**src/rtl/reset_sequencer.sv**
```systemverilog
// Startup reset sequencer: debounces PLL lock, releases reset domains one at a time,
// and restarts the whole sequence on sustained lock loss or a software request.
module reset_sequencer #(
    parameter int NDOM          = 4,
    parameter int NLOCK         = 2,
    parameter int LOCK_DEBOUNCE = 1024,
    parameter int STAGE_DELAY   = 256,
    parameter int LOSS_FILTER   = 4
) (
    input  logic             rstclk,
    input  logic             extreset,
    input  logic [NLOCK-1:0] locked,
    input  logic             sw_reset,
    output logic [NDOM-1:0]  rst_out,
    output logic             ready,
    output logic [1:0]       state,
    output logic [7:0]       lock_loss_cnt
);

    // state      | meaning
    // ST_RESET   | held by extreset; leaves on the first edge after release
    // ST_WAIT    | debouncing lock_sync, all domains in reset
    // ST_RELEASE | dropping domain resets one per STAGE_DELAY cycles
    // ST_RUN     | all domains released, ready high
    typedef enum logic [1:0] {
        ST_RESET   = 2'd0,
        ST_WAIT    = 2'd1,
        ST_RELEASE = 2'd2,
        ST_RUN     = 2'd3
    } state_t;

    localparam int DW = (LOCK_DEBOUNCE > 2) ? $clog2(LOCK_DEBOUNCE) : 1;
    localparam int SW = (STAGE_DELAY > 2) ? $clog2(STAGE_DELAY) : 1;
    localparam int LW = (LOSS_FILTER > 2) ? $clog2(LOSS_FILTER) : 1;
    localparam int IW = (NDOM > 1) ? $clog2(NDOM) : 1;

    // Timers are down-counters loaded with N-1; the action fires on the cycle they sit at zero.
    localparam logic [DW-1:0] DEB_LOAD   = DW'(LOCK_DEBOUNCE - 1);
    localparam logic [SW-1:0] STAGE_LOAD = SW'(STAGE_DELAY - 1);
    localparam logic [LW-1:0] LOSS_LOAD  = LW'(LOSS_FILTER - 1);
    localparam logic [IW-1:0] LAST_DOM   = IW'(NDOM - 1);

    logic [NLOCK-1:0] sync1, sync2;
    logic             lock_sync;

    state_t          state_q, state_d;
    logic [DW-1:0]   deb_cnt, deb_d;
    logic [SW-1:0]   stage_cnt, stage_d;
    logic [LW-1:0]   loss_cnt, loss_d;
    logic [IW-1:0]   dom_idx, idx_d;
    logic [NDOM-1:0] rst_q, rst_d;
    logic            ready_q, ready_d;
    logic [7:0]      llc_q, llc_d;
    logic            loss_hit;

    assign lock_sync = &sync2;

    always_ff @(posedge rstclk or posedge extreset) begin
        if (extreset) begin
            sync1     <= '0;
            sync2     <= '0;
            state_q   <= ST_RESET;
            deb_cnt   <= '0;
            stage_cnt <= '0;
            loss_cnt  <= '0;
            dom_idx   <= '0;
            rst_q     <= '1;
            ready_q   <= 1'b0;
            llc_q     <= '0;
        end else begin
            sync1     <= locked;
            sync2     <= sync1;
            state_q   <= state_d;
            deb_cnt   <= deb_d;
            stage_cnt <= stage_d;
            loss_cnt  <= loss_d;
            dom_idx   <= idx_d;
            rst_q     <= rst_d;
            ready_q   <= ready_d;
            llc_q     <= llc_d;
        end
    end

    always_comb begin
        state_d  = state_q;
        deb_d    = deb_cnt;
        stage_d  = stage_cnt;
        loss_d   = loss_cnt;
        idx_d    = dom_idx;
        rst_d    = rst_q;
        ready_d  = ready_q;
        llc_d    = llc_q;
        loss_hit = 1'b0;

        if ((state_q == ST_RELEASE || state_q == ST_RUN) && !lock_sync) begin
            if (loss_cnt == '0) loss_hit = 1'b1;
            else                loss_d   = loss_cnt - 1'b1;
        end else begin
            loss_d = LOSS_LOAD;
        end

        unique case (state_q)
            ST_RESET: begin
                state_d = ST_WAIT;
                deb_d   = DEB_LOAD;
            end
            ST_WAIT: begin
                if (!lock_sync) begin
                    deb_d = DEB_LOAD;
                end else if (deb_cnt == '0) begin
                    state_d = ST_RELEASE;
                    stage_d = STAGE_LOAD;
                    idx_d   = '0;
                end else begin
                    deb_d = deb_cnt - 1'b1;
                end
            end
            ST_RELEASE: begin
                if (stage_cnt == '0) begin
                    rst_d[dom_idx] = 1'b0;
                    stage_d        = STAGE_LOAD;
                    if (dom_idx == LAST_DOM) begin
                        state_d = ST_RUN;
                        ready_d = 1'b1;
                    end else begin
                        idx_d = dom_idx + 1'b1;
                    end
                end else begin
                    stage_d = stage_cnt - 1'b1;
                end
            end
            ST_RUN: ;
            default: state_d = ST_RESET;
        endcase

        // Software restart outranks lock loss, so a simultaneous loss is not counted.
        if (state_q != ST_RESET && (sw_reset || loss_hit)) begin
            state_d = ST_WAIT;
            deb_d   = DEB_LOAD;
            stage_d = STAGE_LOAD;
            loss_d  = LOSS_LOAD;
            idx_d   = '0;
            rst_d   = '1;
            ready_d = 1'b0;
            if (!sw_reset && llc_q != 8'hFF) llc_d = llc_q + 8'd1;
        end
    end

    assign rst_out       = rst_q;
    assign ready         = ready_q;
    assign state         = state_q;
    assign lock_loss_cnt = llc_q;

endmodule

```
**config.mk**
```make
export PLATFORM = asap7
export DESIGN_NAME = reset_sequencer
export DESIGN_NICKNAME = d
export VERILOG_FILES = /design/src/rtl/reset_sequencer.sv
export SDC_FILE = /design/constraint.sdc
export NUM_CORES = 1
export LEC_CHECK = 0
export BUFFER_PORTS_ARGS = -buffer_cell BUFx3_ASAP7_75t_R
export CORE_MARGIN = 1
export CORE_UTILIZATION = 55
export CORNER = TC
export CTS_BUF_LIST = BUFx8_ASAP7_75t_R BUFx16f_ASAP7_75t_R
export DETAILED_ROUTE_END_ITERATION = 10
export PLACE_DENSITY = 0.87
export SLEW_MARGIN = 20
export SYNTH_ARGS = -nofsm -noshare
export SYNTH_HDL_FRONTEND = slang
export SYNTH_SLANG_ARGS = --single-unit
```
**constraint.sdc**
```tcl
# times in ps, capacitances in fF
create_clock -name rstclk -period 457 [get_ports rstclk]
set_input_delay 114.25 -clock rstclk [delete_from_list [all_inputs] [get_ports rstclk]]
set_output_delay 114.25 -clock rstclk [all_outputs]
set_load 1 [all_outputs]
```
* After elaboration in Yosys (flattened, before gate mapping)
Cells that the tools add are included.
** Storage, ports and cells
- Bits in registers :: 41
- Output and inout port bits :: 15
- Logic and storage cells :: 93
** Operators by class
- $add $sub $neg :: 5
- $lt $le $gt $ge :: 2
- Eq/ne operators :: 12
- Muxes and demuxes :: 35
- Bitwise operators :: 2
- Reduce and logical (&&, ||, !) cells :: 27
** Operators by type and width (number)
- 8-bit 2-to-1 mux :: 4
- 10-bit 2-to-1 mux :: 3
- 2-bit 2-to-1 mux :: 13
- 10-bit case mux with 2 select lines :: 1
- 8-bit case mux with 2 select lines :: 1
- 4-bit 2-to-1 mux :: 3
- 10-bit logical NOT :: 1
- 5-bit AND reduction :: 2
- 10-bit by 1-bit subtractor with 10-bit output, second input constant :: 1
- 8-bit by 1-bit adder with 8-bit output, second input constant :: 1
- 8-bit logical NOT :: 1
- 8-bit != test, second input constant :: 1
- 2-bit AND reduction :: 4
- 2-bit nonzero test :: 4
- 8-bit by 1-bit subtractor with 8-bit output, second input constant :: 1
- 1-bit 2-to-1 mux :: 7
- 2-bit == test, second input constant :: 3
- 3-bit by 1-bit != test with 1-bit output, second input constant :: 2
- 3-bit by 2-bit != test with 1-bit output, second input constant :: 2
- 3-bit != test, second input constant :: 2
- 2-bit case mux with 3 select lines :: 1
- 3-bit AND reduction :: 2
- 3-bit nonzero test :: 2
- 4-bit AND :: 1
- other kinds (14) :: 20

* Depth between registers and ports, before layout
- Word-level depth :: 9
- Depth in mapped cells :: 7

* Worst setup path before layout
Ideal clock, no wire load.
- Path type :: input -> register
- Start point :: in sw_reset
- End point :: reg deb_cnt[3]
- Library setup time :: 18.8 ps
- Arrival time :: 291.5 ps
- Required time :: 438.2 ps
- Setup slack :: 146.7 ps
- Stages :: 7
- Cell sequence :: BUFx2 -> OR2x6 -> OR2x4 -> BUFx4f -> NAND2x1 -> OA21x2 -> OA21x2
** Between the ends
- Word-level cells in the longest chain between the ends :: 4
- Elaborated cells on any way between the ends :: 6
** Ends and longest elaborated chain
- start: declaration :: RTL line 13 : input logic sw_reset,
- 1-bit logical OR * :: RTL line 137 : if (state_q != ST_RESET && (sw_reset || loss_hit)) begin
- 1-bit logical AND * :: RTL line 137
- 4-bit != test (no line) or 3-bit nonzero test (tied branches)
- 2-bit AND reduction (no line)
- end signal: assignment :: RTL line 63 : deb_cnt <= '0;
- end signal: assignment :: RTL line 74 : deb_cnt <= deb_d;
- end: declaration :: RTL line 47 : logic [DW-1:0] deb_cnt, deb_d;
Mark *: on every way between the ends. The rest lies on a longest branch, timed or not.
A chain may end at the register's enable or synchronous reset.

* Worst setup path after layout
- Start point :: reg state_q[0], in the netlist state[0]
- End point :: out state[0]
** RTL lines
- start: declaration :: RTL line 46 : state_t state_q, state_d;
- start signal: assignment :: RTL line 73 : state_q <= state_d;
- end: declaration :: RTL line 16 : output logic [1:0] state,
No word-level cell between the ends.

==> run summary <==
The flow ran to the end, and the final reports show no timing, DRC or antenna violations. The highest routing layer actually used is M5. In the post-synthesis netlist, the biggest area contributors are DFFASRHQNx1, OA21x2, INVx1.

The worst-case register-to-register setup slack is 163 ps. The post-synthesis cell count is 218. The sequential cell area fraction in the yosys report came out at 47.2%. The routed length on M3 is 274 um. The total routed wirelength came out at 517 um. The commonest cells after synthesis are DFFASRHQNx1, INVx1, OA21x2, NAND2x1, AND2x2. The clock latency on the worst-skew pair is 48 ps. The area of the mapped netlist came out at 32.9 um^2. The layout has 285 filler cells.

The min-delay analysis places its worst path in the category reg2reg. The cell type of the slowest stage on the worst timing path is DFFASRHQNx1. The post-cts resize count came out at 0. The minimum clock period after layout is 308 ps. The vias after detailed routing is 2149. The maximum buffer depth of the clock tree is 2.

The layout net count came out at 283. The worst register-to-register path begins at state[1]$_DFFE_PP0P_. The number of I/O port buffers is 19. The detailed-placement wirelength estimate is 397 um.

Setup repair after global routing left no endpoint under its margin. For the worst setup path, the data arrival time is 194 ps. The final critical-path share of the clock period is 67.4%.

The floorplan core area came out at 58.0 um^2. The signal on the critical path passes through INVx2, BUFx3. The top-level port count is 20.

The peak ir drop on the vdd network is 1.49 mV. The residual antenna-violating net count after detailed routing is 0. Setup violations remaining at the end of the flow were counted as 0. The first-iteration detailed-routing DRC count came out at 24. The root buffer cell chosen for the clock tree is BUFx8. For this run, design rule violations remaining after detail routing come to 0. The clock transition at the register clock pins on the worst setup and hold paths after CTS came out at 16 ps. For the final routed database, the setup TNS stands at 0 ps. By instance count, the leading cell after synthesis is DFFASRHQNx1. The largest total area in the synthesized netlist belongs to DFFASRHQNx1. The buffer count from post-CTS setup fixing came out at 0.

The maximum clock skew at final layout came out at 2.37 ps. The post-synthesis register bit count came out at 41. The number of cells in the design after placement is 327. The via count of the first global-routing pass came out at 2005. The number of warnings issued by yosys is 1.

Routability-driven placement finished with a final weighted congestion of 0.530. The transition time at the pin with the least slew margin is 153 ps. The number of iterations in the first detailed-routing pass came out at 2. The instance count on the critical path came out at 2. The number of buffer and inverter instances along the worst setup path came out at 2. The share of flip-flops with an asynchronous set or reset came out at 100%. The kind of capture point of the worst setup path is an output port. The multi-input combinational cells in the finished layout cover a total of 15.1 um^2. Data on the critical path is required at its endpoint by 343 ps. The number of cells in the finished layout apart from fillers came out at 334. The via density per instance is 6.43. The count of distinct cell types in the synthesized netlist is 38.

The number of hold-slack violations in the final timing report is 0. The number of H-tree levels came out at 2. In this run the worst setup path terminates at state[0].

The longest individual stage delay on the worst path came out at 89 ps. Once the floorplan was initialized, standard cells occupied 56.8% of the core. The width of the die is 9.74 um.

The antenna diode count came out at 0. In this run the tightest slew margin relative to its limit is 52.2%. The number of rows in the core area is 28.

Entering global routing, the biggest net connects 26 pins. The leakage power figure is 30.9 nW. The die area is 94.8 um^2. Tracing the worst setup path back leads to its startpoint at state[0]$_DFFE_PP0P_.

The wire length of the first global-routing pass is 867 um. The combined global-route utilization of all metal layers is 6.83%. The number of sinks driven by the clock tree came out at 41. The most frequently used flop master after synthesis is DFFASRHQNx1.

The cell class contributing the biggest share of worst-path delay is flip-flops. The layout-stage area growth over the synthesis result came out at 16.2%. The critical path is of the reg2out type. The reg-to-reg critical path endpoint is dom_idx[1]$_DFFE_PP0P_.

The total of hold buffers inserted after clock tree synthesis came out at 0. The max-slew violation count came out at 0. The wire length on M2 came out at 191 um.

For this design the ratio of total power to cell area is 4490 mW/mm^2. The synthesized area divided by synthesized cell count came out at 0.151 um^2. TritonCTS built the clock tree. The share of the core filled with cells is 66.0%. The average detailed-routed wire length per instance came out at 1.55 um. The sum of M4 wire segment lengths after detailed routing is 36 um.

Across the run, the number of max-cap violations was 0. The depth of the worst register-to-register path is 5. The sort of element at the start of the critical path is a flop. The fmax came out at 3240 MHz. The total global routing overflow came out at 0. The area taken by flip-flops and latches is 15.5 um^2. The share of the synthesized area in the top cell type came out at 47.2%.

The ratio of cells with drive above 1 in the final layout came out at 30.2%. The die is 9.74 um tall. Along the worst hold path, the cell count comes to 1. The clock buffer count from CTS came out at 5. The maximum fanout encountered on the critical timing path is 9.
sequential cells by signal (all words and copies together), names as in the netlist:
signal         count
ready              1
loss_cnt           2
lock_loss_cnt      8
stage_cnt          8
sync1              2
state              2
dom_idx            2
sync2              2
deb_cnt           10
rst_out            4
worst min-delay path by stage:
stage / from / to / slack [ps]
5_1_grt: sync1[1]$_DFF_PP0_ / sync2[1]$_DFF_PP0_ / 49
6_report: sync1[1]$_DFF_PP0_ / sync2[1]$_DFF_PP0_ / 47
2_1_floorplan: sync1[0]$_DFF_PP0_ / sync2[0]$_DFF_PP0_ / 47
3_3_place_gp: sync1[0]$_DFF_PP0_ / sync2[0]$_DFF_PP0_ / 47
3_5_place_dp: sync1[1]$_DFF_PP0_ / sync2[1]$_DFF_PP0_ / 48
4_1_cts: sync1[1]$_DFF_PP0_ / sync2[1]$_DFF_PP0_ / 48
power by group:
group | switching [mW] | internal (mW)
Combinational | 0.00772 | 0.00378
Sequential | 0.00145 | 0.0859
Clock | 0.0341 | 0.0387
Total | 0.0433 | 0.128
layer usage:
| metal | vias up | GRT usage [%] |
|---|---|---|
| M5 | 0 | 2.11 |
| M3 | 102 | 14.5 |
| M7 | - | 0 |
| M6 | 0 | 0 |
| M4 | 20 | 1.90 |
| M1 | 819 | - |
| M2 | 1208 | 14.6 |
cells by family after synthesis:
kind of cell | after synthesis | synth area share (%)
compound gates | 56 | 19.3
xor+xnor | 8 | 3.94
buf+inv | 38 | 6.68
flops | 41 | 47.2
other cells | 1 | 0.133
simple gates | 74 | 22.8
per-stage QoR:
stage | worst slack [ps] | area, um^2 | hold WS (ps) | power (mW)
3_5_place_dp | 131 | 37.3 | 47.9 | 0.101
2_1_floorplan | 147 | 34.7 | 46.6 | 0.0986
3_3_place_gp | 136 | 37.3 | 46.8 | 0.101
5_1_grt | 143 | 38.3 | 48.9 | 0.176
6_report | 149 | 38.3 | 47.4 | 0.172
4_1_cts | 148 | 38.3 | 47.6 | 0.172
final cells by class:
cell class | instances | share of cell area, %
tie | 41 | 4.69
sequential | 41 | 40.6
clock buffer | 5 | 2.29
multi-input combinational | 138 | 39.6
timing repair buffer | 20 | 4.57
clock inverter | 2 | 0.343
inverter | 31 | 3.62
tap | 56 | 4.27
placed cells by master, fill, tap and decap left out, drive strengths merged:
cell type	n
XNOR2	6
NAND2	13
OAI21	7
AND3	12
AOI21	7
AND5	5
OR5	2
AO221	1
AO21	11
NOR2	10
AOI22	2
AO32	4
OAI22	1
OA21	18
DFFASRHQN	41
AOI211	2
INV	33
OR4	3
AO211	1
OA211	2
AND2	12
AND4	3
OR2	5
TIEHI	41
BUF	25
XOR2	2
OR3	9
No activity file was read; power rests on OpenSTA's default activity.
